<file path="config.mk">
export PLATFORM = asap7
export DESIGN_NAME = rr_mux_reg
export DESIGN_NICKNAME = d
export VERILOG_FILES = /design/src/rtl/rr_mux_reg.sv
export SDC_FILE = /design/constraint.sdc
export NUM_CORES = 1
export LEC_CHECK = 0
export BUFFER_PORTS_ARGS = -buffer_cell BUFx3_ASAP7_75t_R
export CAP_MARGIN = 20
export CORE_MARGIN = 2
export CORE_UTILIZATION = 40
export CORNER = WC
export CTS_CLUSTER_SIZE = 16
export DETAILED_ROUTE_END_ITERATION = 7
export GPL_TIMING_DRIVEN = 0
export HOLD_SLACK_MARGIN = 6.0
export PLACE_DENSITY = 0.8
export SYNTH_ARGS = -nofsm -noshare
export SYNTH_HDL_FRONTEND = slang
export SYNTH_SLANG_ARGS = --single-unit
export TNS_END_PERCENT = 20
</file>
<file path="constraint.sdc">
# times in ps, capacitances in fF
create_clock -name clk -period 555 [get_ports clk]
set_input_delay 111 -clock clk [delete_from_list [all_inputs] [get_ports clk]]
set_output_delay 111 -clock clk [all_outputs]
set_load 1 [all_outputs]
</file>
<file path="src/rtl/rr_mux_reg.sv">
// Registered N:1 selector with per-channel valid/ready and built-in arbitration.
// Supports round-robin or fixed-priority arbitration, with a one-cycle select-to-output latency.
module rr_mux_reg #(
  parameter int unsigned WIDTH    = 32,
  parameter int unsigned CHANNELS = 4,
  parameter int unsigned SELW     = $clog2(CHANNELS)
) (
  input  logic                      clk,
  input  logic                      rst_n,
  input  logic                      pri_mode,
  input  logic [CHANNELS*WIDTH-1:0] in_data,
  input  logic [CHANNELS-1:0]       in_valid,
  output logic [CHANNELS-1:0]       in_ready,
  output logic [WIDTH-1:0]          out_data,
  output logic [SELW-1:0]           out_sel,
  output logic                      out_valid,
  input  logic                      out_ready
);

  logic [WIDTH-1:0]    out_data_q, out_data_d;
  logic [SELW-1:0]     out_sel_q, out_sel_d;
  logic                out_valid_q, out_valid_d;
  logic [SELW-1:0]     ptr_q, ptr_d;

  logic [SELW-1:0]     thresh;
  logic [SELW-1:0]     grant_idx;
  logic [WIDTH-1:0]    grant_data;
  logic [CHANNELS-1:0] grant;
  logic                found;
  logic                load;

  // Scan indices >= thresh first, then the wrapped-around indices below it.
  // A zero threshold turns this into a plain lowest-index priority encoder.
  always_comb begin
    grant      = '0;
    grant_idx  = '0;
    grant_data = '0;
    found      = 1'b0;
    thresh     = pri_mode ? '0 : ptr_q;
    for (int i = 0; i < CHANNELS; i++) begin
      if (!found && in_valid[i] && (SELW'(i) >= thresh)) begin
        found      = 1'b1;
        grant[i]   = 1'b1;
        grant_idx  = SELW'(i);
        grant_data = in_data[i*WIDTH +: WIDTH];
      end
    end
    for (int i = 0; i < CHANNELS; i++) begin
      if (!found && in_valid[i] && (SELW'(i) < thresh)) begin
        found      = 1'b1;
        grant[i]   = 1'b1;
        grant_idx  = SELW'(i);
        grant_data = in_data[i*WIDTH +: WIDTH];
      end
    end
  end

  assign load     = ~out_valid_q | out_ready;
  assign in_ready = (rst_n && load) ? grant : '0;

  always_comb begin
    out_data_d  = out_data_q;
    out_sel_d   = out_sel_q;
    out_valid_d = out_valid_q;
    ptr_d       = ptr_q;
    if (load) begin
      if (found) begin
        out_data_d  = grant_data;
        out_sel_d   = grant_idx;
        out_valid_d = 1'b1;
        if (!pri_mode) begin
          // Explicit wrap keeps ptr below CHANNELS for non-power-of-two counts.
          ptr_d = (grant_idx == SELW'(CHANNELS - 1)) ? '0 : grant_idx + SELW'(1);
        end
      end else begin
        out_valid_d = 1'b0;
      end
    end
  end

  always_ff @(posedge clk) begin
    if (!rst_n) begin
      out_data_q  <= '0;
      out_sel_q   <= '0;
      out_valid_q <= 1'b0;
      ptr_q       <= '0;
    end else begin
      out_data_q  <= out_data_d;
      out_sel_q   <= out_sel_d;
      out_valid_q <= out_valid_d;
      ptr_q       <= ptr_d;
    end
  end

  assign out_data  = out_data_q;
  assign out_sel   = out_sel_q;
  assign out_valid = out_valid_q;

endmodule

</file>
==> results.py, run 1 <==
metrics = {
    "power": {
        "p_total_uw": 196,
        "internal_power_uw": 140,
        "leakage_nw": 794,
        "pwr-share-seq": 0.371,
        "peakVddDrop_mv": 1.68,
        "p_clk_frac": 0.201,
        "power_switching_uw": 54.7,
        "combinationalPowerShare": 0.428,
        "power.density_mw_per_mm2": 3300,
        "sw_frac_of_total": 0.279,
    },
    "timing": {
        "worstMarginPinSlew_ps": 97.9,
        "post-route-period-util": 0.963,
        "grt_setup_unrepaired": "no",
        "post-route-min-period_ps": 534,
        "hold_viol": 0,
        "fin_skew_ps": 8.04,
        "setup_viol": 0,
        "fmax_ghz": 1.87,
        "maxSlewHeadroom": 0.694,
        "hold_slack_ps": 79.7,
        "slew_violations": 0,
    },
    "global_route": {
        "m3_usage": 0.138,
        "gr-usage-m4": 0.0463,
        "grt_use_total": 0.0791,
        "grtUsagem2": 0.154,
        "grt_pass1_wl_mm": 2.00,
        "grt_busiest_layer": "M2",
        "grt_pass1_vias": 3728,
        "grt_max_degree": 19,
        "gr-total-overflow": 0,
    },
    "synth": {
        "synth_top_cell_by_area": "DFFHQNx1",
        "synth_area_leaders": "DFFHQNx1 (26%), OA31x2 (18%), OA21x2 (17%)",
        "yosys_warnings": 1,
        "synthDistinctLibCells": 29,
        "syn_area_um2": 41.1,
        "syn_inst": 311,
        "ys_seq_elements": 37,
        "ys_dominant_reg_cell": "DFFHQNx1",
        "syn-num-nets": 447,
        "synth-seq-area-share": 0.262,
        "postSynth.asyncResetShare": 0,
        "synth_top_area_share": 0.262,
        "synth_area_per_cell_um2": 0.132,
    },
    "setup_path": {
        "cp_max_fo": 6,
        "path_class": "reg2out",
        "cp-end-kind": "primary output",
        "start_kind": "register",
        "cp.required_ps": 444,
        "worstPathArrival_ps": 423,
    },
    "drt": {
        "drcViolationCount": 0,
        "num_vias": 3779,
        "postRouteAntennaNets": 0,
        "first_pass_iters": 4,
        "via_per_inst": 6.69,
        "drt-initial-drc-count": 118,
        "wirelength_mm": 1.35,
        "wire_per_inst_um": 2.38,
    },
    "placed_design": {
        "port_buffers": 171,
        "dp_hpwl_mm": 1.11,
        "place.gp.congestion": 0.576,
    },
    "clock_tree": {
        "cts_tree": "done",
        "cts_hold_buf": 0,
        "htreeDepth": 2,
        "clk_latency_ps": 80,
        "cts_buffer_depth": 2,
        "cts.clk_slew.worst_paths_ps": 56,
        "cts-root-buf": "BUFx2",
        "cts_buffers": 5,
        "clkSinkCount": 37,
    },
    "run": {
        "timing.max_cap.violations": 0,
    },
    "final_layout": {
        "num-fill-cells": 542,
        "nNetsFinal": 628,
        "final_layout_size_suffix_gt1_frac": 0.738,
        "area_growth_pct": 44.4,
        "final_util": 0.609,
        "antennaDiodeCount": 0,
    },
    "floorplan": {
        "die_h_um": 14.1,
        "die-area_um2": 200,
        "core_area_um2": 97.6,
        "dieWidth_um": 14.1,
        "start_util": 0.421,
        "io_pins": 175,
        "rows": 36,
    },
    "min_path": {
        "hp-class": "in2reg",
    },
    "status": {
        "status": "finished clean",
    },
}
==> power groups by stage <==
stage | clock network (mW) | logic, mW | registers (mW)
finish | 0.0394 | 0.0838 | 0.0727
global route | 0.0418 | 0.0880 | 0.0731
CTS | 0.0399 | 0.0840 | 0.0727
detailed placement | 0 | 0.0833 | 0.0754
global placement | 0 | 0.0825 | 0.0753
floorplan | 0 | 0.0505 | 0.0751
==> registers in the layout, indices dropped and copies added (netlist names) <==
signal and count:
out_data 32, out_sel 2, ptr_q 2, out_valid 1
==> cell usage after synthesis, types with 3 or more instances <==
| cell type | n |
|---|---|
| AO221x1 | 31 |
| AND3x1 | 7 |
| OA31x2 | 33 |
| INVx1 | 39 |
| OA211x2 | 4 |
| OA21x2 | 68 |
| BUFx6f | 6 |
| AND2x2 | 33 |
| BUFx2 | 17 |
| AO21x1 | 3 |
| DFFHQNx1 | 37 |
| NOR2x1 | 3 |
| BUFx3 | 9 |
==> layer usage <==
layer  vias to the layer above  wire (um)
M7                           -          0
M6                           0          0
M5                           0        178
M4                         116        178
M3                         269        530
M2                        1911        459
M1                        1483          -
==> worst paths after layout <==
| check | slack, ps | startpoint | end | cells past startpoint |
|---|---|---|---|---|
| worst max-delay path | 21 | ptr_q[1] | in_ready[2] | 7 |
| worst min-delay path | 80 | in_data[77] | out_data[13] | 3 |
| worst max register to register | 67 | ptr_q[1] | out_data[14] | 9 |
| worst min register to register | 135 | out_data[14] | out_data[14] | 3 |
==> metrics by stage <==
| step | cells | setup TNS, ps | cell area (um2) | worst slack, ps |
|---|---|---|---|---|
| after global routing | 565 | 0 | 59.4 | 1.18 |
| after global placement | 554 | 0 | 58.2 | 12.5 |
| after floorplan | 311 | 0 | 41.1 | 57.7 |
| final | 565 | 0 | 59.4 | 20.5 |
| after CTS | 563 | -15.0 | 59.2 | -15.0 |
| after detailed placement | 554 | 0 | 58.2 | 13.7 |
==> logic make-up (layout without fill, tap and decap cells) <==
group / after synthesis / in the layout / synth area share
compound gates: 143 / 143 / 0.487
buf+inv: 74 / 256 / 0.120
simple gates: 57 / 57 / 0.131
flops: 37 / 37 / 0.262
==> worst max-delay path, stage by stage (launching register included) <==
cell and delay (ps):
DFFHQNx1 91, BUFx6f 37, NOR3x1 18, AO211x2 45
AND4x2 59, BUFx6f 29, OA211x2 38, BUFx6f 24
==> placed cells by master, fill, tap and decap left out, types with 2 or more instances in the layout <==
cell / netlist / layout
BUFx4: 2 / 2
BUFx2: 17 / 25
AO21x1: 3 / 3
BUFx3: 9 / 176
AND2x2: 33 / 33
DFFHQNx1: 37 / 37
OA211x2: 4 / 4
NAND2x1: 2 / 2
BUFx6f: 6 / 9
NOR3x1: 2 / 2
OR2x2: 2 / 2
OA21x2: 68 / 68
NOR2x1: 3 / 3
AO221x1: 31 / 31
OR4x1: 2 / 2
OA31x2: 33 / 33
BUFx4f: 1 / 4
AND3x1: 7 / 7
INVx1: 39 / 39
==> what timing repair did <==
item                       4_1_cts  5_1_grt
setup endpoints to repair        4        4
resized for setup                5        4
pin swaps                        2        1
setup buffers                    3        3
==> area by class of cell <==
cell class                      instances  area, um2  area share
Clock buffer                            8      0.802      0.0135
Timing Repair Buffer                  177       15.5       0.260
Inverter                               39       1.71      0.0287
Multi-Input combinational cell        200       25.4       0.428
Buffer                                 32       3.15      0.0530
Sequential cell                        37       10.8       0.182
Tap cell                               72       2.10      0.0353
Power figures use the tool's default switching activity.
==> run 2: changes to the inputs <==
--- a/config.mk
+++ b/config.mk
@@ -15,6 +15,7 @@
 export GPL_TIMING_DRIVEN = 0
 export HOLD_SLACK_MARGIN = 6.0
 export PLACE_DENSITY = 0.8
+export SETUP_SLACK_MARGIN = 30.0
 export SYNTH_ARGS = -nofsm -noshare
 export SYNTH_HDL_FRONTEND = slang
 export SYNTH_SLANG_ARGS = --single-unit
==> run 2 against run 1 <==
  * Sequential share of layout area decreased by 0.15 points
  * Maximum frequency decreased by 4.0%
  * Wire length increased by 0.74%
  * Critical path depth increased by 1
  * Cell count increased by 0.35%
  * Critical path type unchanged
  * First-iteration DRC count increased by 5.1%
  * Combinational power increased by 2%
  * Final area increased by 0.83%
  * Highest routed layer unchanged
  * The flow now finishes with violations (setup timing)
  * Utilization increased by 0.51 points
  * Critical endpoint unchanged
  * Clock power about the same
  * Die area unchanged
==> results.py, run 2 (synthesis gave the netlist of run 1 again) <==
metrics = {
    "status": {
        "status": "finished with violations",
        "violations": "setup timing",
    },
    "setup_path": {
        "worstPathArrival_ps": 446,
        "crit_top_cell": "BUFx6f",
        "cp.required_ps": 444,
        "start_kind": "register",
        "cp-end-kind": "primary output",
        "slowest_delay_ps": 91,
        "cp_cell_sequence": "BUFx6f, NOR3x1, AO211x2, AND4x2, BUFx6f, OA211x2, BUFx3, BUFx6f",
        "cp_top_family": "buffers and inverters",
        "crit_buf_inv": 4,
        "critPathSlowestCell": "DFFHQNx1",
        "cp_max_fo": 6,
        "path_class": "reg2out",
    },
    "clock_tree": {
        "clkSinkCount": 37,
        "clk_latency_ps": 81,
        "cts_tree": "done",
        "htreeDepth": 2,
        "cts_hold_buf": 0,
        "cts_buffer_depth": 2,
        "cts.clk_slew.worst_paths_ps": 56,
        "cts-root-buf": "BUFx2",
        "cts_buffers": 5,
    },
    "placed_design": {
        "port_buffers": 171,
        "dp_hpwl_mm": 1.11,
        "dp.cells": 554,
        "detailedPlace.worstSlack_ps": 13.7,
        "dpl_cell_area_um2": 58.2,
        "place.gp.congestion": 0.576,
    },
    "final_layout": {
        "mostFrequentLayoutCell": "BUFx3",
        "antennaDiodeCount": 0,
        "layout_common_cells": "BUFx3 (178), OA21x2 (68), INVx1 (39)",
        "nNetsFinal": 630,
        "design_area_um2": 59.9,
        "area_growth_pct": 45.6,
        "final_cells": 567,
        "largest_reg_flops": 32,
        "final_layout_size_suffix_gt1_frac": 0.739,
    },
    "timing": {
        "post-route-period-util": 1.00,
        "maxSlewHeadroom": 0.803,
        "post-route-min-period_ps": 557,
        "fin_skew_ps": 8.80,
        "grt_setup_unrepaired": "yes",
        "fmax_ghz": 1.80,
        "worstMarginPinSlew_ps": 63.1,
        "hold_viol": 0,
        "finalWorstSetupSlack_ps": -1.81,
        "setup_viol": 1,
        "hold_slack_ps": 78.7,
        "slew_violations": 0,
    },
    "drt": {
        "postRouteAntennaNets": 0,
        "top_layer_used": "M5",
        "num_vias": 3791,
        "wirelength_mm": 1.36,
        "wl_m2_um": 464,
        "dr_wl_m4_um": 177,
        "first_pass_iters": 4,
        "via_per_inst": 6.69,
        "drt-initial-drc-count": 124,
        "wire_per_inst_um": 2.39,
        "drcViolationCount": 0,
        "dr_wl_m3_um": 537,
    },
    "global_route": {
        "grt_max_degree": 12,
        "grt_pass1_vias": 3753,
        "gr-total-overflow": 0,
        "grt_pass1_wl_mm": 2.01,
        "grt_use_total": 0.0796,
    },
    "floorplan": {
        "dieWidth_um": 14.1,
        "rows": 36,
        "die_h_um": 14.1,
        "core_area_um2": 97.6,
        "start_util": 0.421,
        "die-area_um2": 200,
        "io_pins": 175,
    },
    "run": {
        "timing.max_cap.violations": 0,
    },
    "power": {
        "p_total_uw": 197,
        "power.density_mw_per_mm2": 3290,
        "peakVddDrop_mv": 1.69,
        "leakage_nw": 811,
    },
    "min_path": {
        "hp-class": "in2reg",
    },
}
-- run 2: changes by cell type in the layout (fill, tap and decap cells not counted), sizes merged --
cell  delta
BUF      +2
-- run 2: per-stage QoR --
step / setup TNS [ps] / utilization
finish: -1.81 / 0.614
global route: -27.5 / 0.614
CTS: -1.67 / 0.614
detailed placement: 0 / 0.596
global placement: 0 / 0.596
floorplan: 0 / -
-- run 2: final timing paths --
kind / from / end / slack, ps / cells after the start
max reg2reg: ptr_q[1] / out_data[18] / 113 / 8
min reg2reg: out_data[14] / out_data[14] / 135 / 3
max: ptr_q[1] / in_ready[2] / -2 / 8
min: in_data[68] / out_data[4] / 79 / 3
-- run 2: worst reg2reg max path, delay by kind of cell (launching register included) --
family	cells	stage delay, ps
and+or+nand+nor	2	80
DFF	1	91
buffers and inverters	3	133
AOI/OAI and AO/OA	3	118
-- run 2: layout make-up --
| cell class | count | area, um2 |
|---|---|---|
| plain buffers | 35 | 3.70 |
| clock buffers | 8 | 0.802 |
| fillers | 540 | 37.7 |
| inverters | 39 | 1.71 |
| multi-input cells | 200 | 25.4 |
| flip-flops and latches | 37 | 10.8 |
| well taps | 72 | 2.10 |
| repair buffers | 176 | 15.4 |
-- run 2: routing by layer --
metal  GRT usage  vias up
M4        0.0463      115
M7             0        -
M1             -     1487
M6             0        0
M2         0.156     1919
M5        0.0557        0
M3         0.139      270
-- run 2: timing repair --
action / in CTS / in global routing
pin swaps: 3 / 0
gates resized for setup: 16 / 0
setup buffers: 5 / 0
setup endpoints to repair: 4 / 4
gates cloned: 0 / 0
-- run 2: power breakdown --
part	switching, mW	leakage (nW)	internal (mW)
Sequential	0.00190	106	0.0707
Clock	0.0211	12.7	0.0182
Combinational	0.0319	693	0.0526
==> run 3: changes to the inputs <==
--- a/config.mk
+++ b/config.mk
@@ -7,7 +7,6 @@
 export LEC_CHECK = 0
 export BUFFER_PORTS_ARGS = -buffer_cell BUFx3_ASAP7_75t_R
 export CAP_MARGIN = 20
-export CORE_MARGIN = 2
 export CORE_UTILIZATION = 40
 export CORNER = WC
 export CTS_CLUSTER_SIZE = 16
==> run 3 against run 2 <==
  * The run still ends with setup timing unresolved
  * Register-to-register slack about the same
  * Flip-flop and latch count unchanged
  * Clock power up 4%
  * Wire length down 12%
  * Maximum frequency about the same
  * Critical endpoint unchanged
  * Largest cell class unchanged
==> results.py, run 3 (synthesis gave the netlist of run 1 again) <==
metrics = {
    "status": {
        "status": "finished with violations",
        "violations": "setup timing",
    },
    "final_layout": {
        "multi_input_area_um2": 25.4,
        "final_layout_size_suffix_gt1_frac": 0.739,
        "regArea_um2": 10.8,
        "antennaDiodeCount": 0,
        "final_cells": 569,
        "largest_reg_flops": 32,
        "layout_common_cells": "BUFx3 (177), OA21x2 (68), INVx1 (39)",
        "area_growth_pct": 45.9,
        "num-fill-cells": 549,
        "design_area_um2": 60.0,
        "mostFrequentLayoutCell": "BUFx3",
        "nNetsFinal": 630,
    },
    "timing": {
        "slew_violations": 0,
        "worstMarginPinSlew_ps": 64.0,
        "post-route-period-util": 1.00,
        "fin_skew_ps": 7.01,
        "post-route-min-period_ps": 557,
        "setup_viol": 1,
        "finalWorstSetupSlack_ps": -1.66,
        "hold_viol": 0,
        "fmax_ghz": 1.80,
        "maxSlewHeadroom": 0.800,
        "grt_setup_unrepaired": "yes",
    },
    "clock_tree": {
        "cts-root-buf": "BUFx2",
        "cts_buffers": 5,
        "clkSinkCount": 37,
        "cts_tree": "done",
        "cts_buffer_depth": 2,
        "clk_latency_ps": 79,
        "cts_hold_buf": 0,
        "cts.clk_slew.worst_paths_ps": 54,
        "htreeDepth": 2,
    },
    "drt": {
        "wirelength_mm": 1.19,
        "wire_per_inst_um": 2.10,
        "drt-initial-drc-count": 106,
        "drcViolationCount": 0,
        "postRouteAntennaNets": 0,
        "first_pass_iters": 4,
        "via_per_inst": 6.64,
        "num_vias": 3780,
    },
    "placed_design": {
        "dp.cells": 556,
        "port_buffers": 171,
        "dpl_cell_area_um2": 58.3,
        "place.gp.congestion": 0.528,
        "dp_hpwl_um": 947,
    },
    "min_path": {
        "hold-path-cell-count": 3,
        "hp-class": "in2reg",
        "hp-start": "in_data[88]",
    },
    "global_route": {
        "grtUsagem2": 0.199,
        "grt_pass1_wl_mm": 1.85,
        "m3_usage": 0.191,
        "grt_pass1_vias": 3829,
        "grt_use_total": 0.0968,
        "grt_max_degree": 12,
        "gr-total-overflow": 0,
        "gr-usage-m4": 0.0349,
        "grt_busiest_layer": "M2",
    },
    "run": {
        "timing.max_cap.violations": 0,
    },
    "setup_path": {
        "rr_worst_depth": 8,
        "cp_max_fo": 10,
        "worstPathArrival_ps": 446,
        "start_kind": "register",
        "cp.required_ps": 444,
        "timing.rr.start": "ptr_q[1]",
        "crit_start": "ptr_q[0]",
        "path_class": "reg2out",
        "cp-end-kind": "primary output",
    },
    "power": {
        "power.density_mw_per_mm2": 3310,
        "leakage_nw": 812,
        "peakVddDrop_mv": 1.63,
    },
    "floorplan": {
        "die_h_um": 12.1,
        "io_pins": 175,
        "dieWidth_um": 12.1,
        "start_util": 0.408,
        "die-area_um2": 147,
        "rows": 37,
        "core_area_um2": 101,
    },
}
-- run 3: cell count changes in the layout (fill, tap and decap cells not counted) --
cell / change
BUFx2: +2
BUFx4f: -2
BUFx10: +1
BUFx3: -1
-- run 3: cell type report --
class | count | area share
tap | 74 | 0.0360
timing repair buffer | 176 | 0.256
sequential | 37 | 0.180
inverter | 39 | 0.0284
buffer | 35 | 0.0617
multi-input combinational | 200 | 0.424
clock buffer | 8 | 0.0141
-- run 3: timing repair --
item / CTS / global route
endpoints found under the hold margin: 0 / 0
setup buffers: 5 / 0
setup endpoints to repair: 4 / 4
pin swaps: 3 / 1
gates resized for setup: 9 / 6
gates cloned: 0 / 0
-- run 3: layer usage --
| metal | up-vias | routed length [um] |
|---|---|---|
| M1 | 1487 | - |
| M6 | 0 | 0 |
| M4 | 108 | 130 |
| M2 | 1890 | 411 |
| M7 | - | 0 |
| M3 | 295 | 543 |
| M5 | 0 | 107 |
-- run 3: power by group --
part | switching [mW] | total [mW] | internal [mW]
Sequential | 0.00192 | 0.0727 | 0.0707
Combinational | 0.0318 | 0.0850 | 0.0525
Clock | 0.0206 | 0.0410 | 0.0204
Total | 0.0544 | 0.199 | 0.144
-- run 3: worst max-delay path: stages (launching register included) --
cell	delay, ps
DFFHQNx1	106
BUFx2	48
OA21x2	30
OA31x2	43
BUFx6f	35
OA211x2	49
BUFx3	29
BUFx6f	24
-- run 3: through the flow --
stage               setup WS [ps]  power (mW)  hold slack, ps  setup TNS [ps]   util
floorplan                    57.7       0.126             121               0      -
global placement             12.7       0.157             124               0  0.578
detailed placement           10.2       0.158             125               0  0.578
CTS                         0.121       0.199            77.3               0  0.592
global route                -15.5       0.206            72.5           -23.1  0.595
finish                      -1.66       0.199            80.4           -1.66  0.595
-- run 3: path summary, 6_finish.rpt --
check / endpoint / slack (ps)
setup / recovery: in_ready[2] / -2
setup reg to reg: out_data[17] / 113
hold reg to reg: out_data[8] / 135
hold / removal: out_data[24] / 80
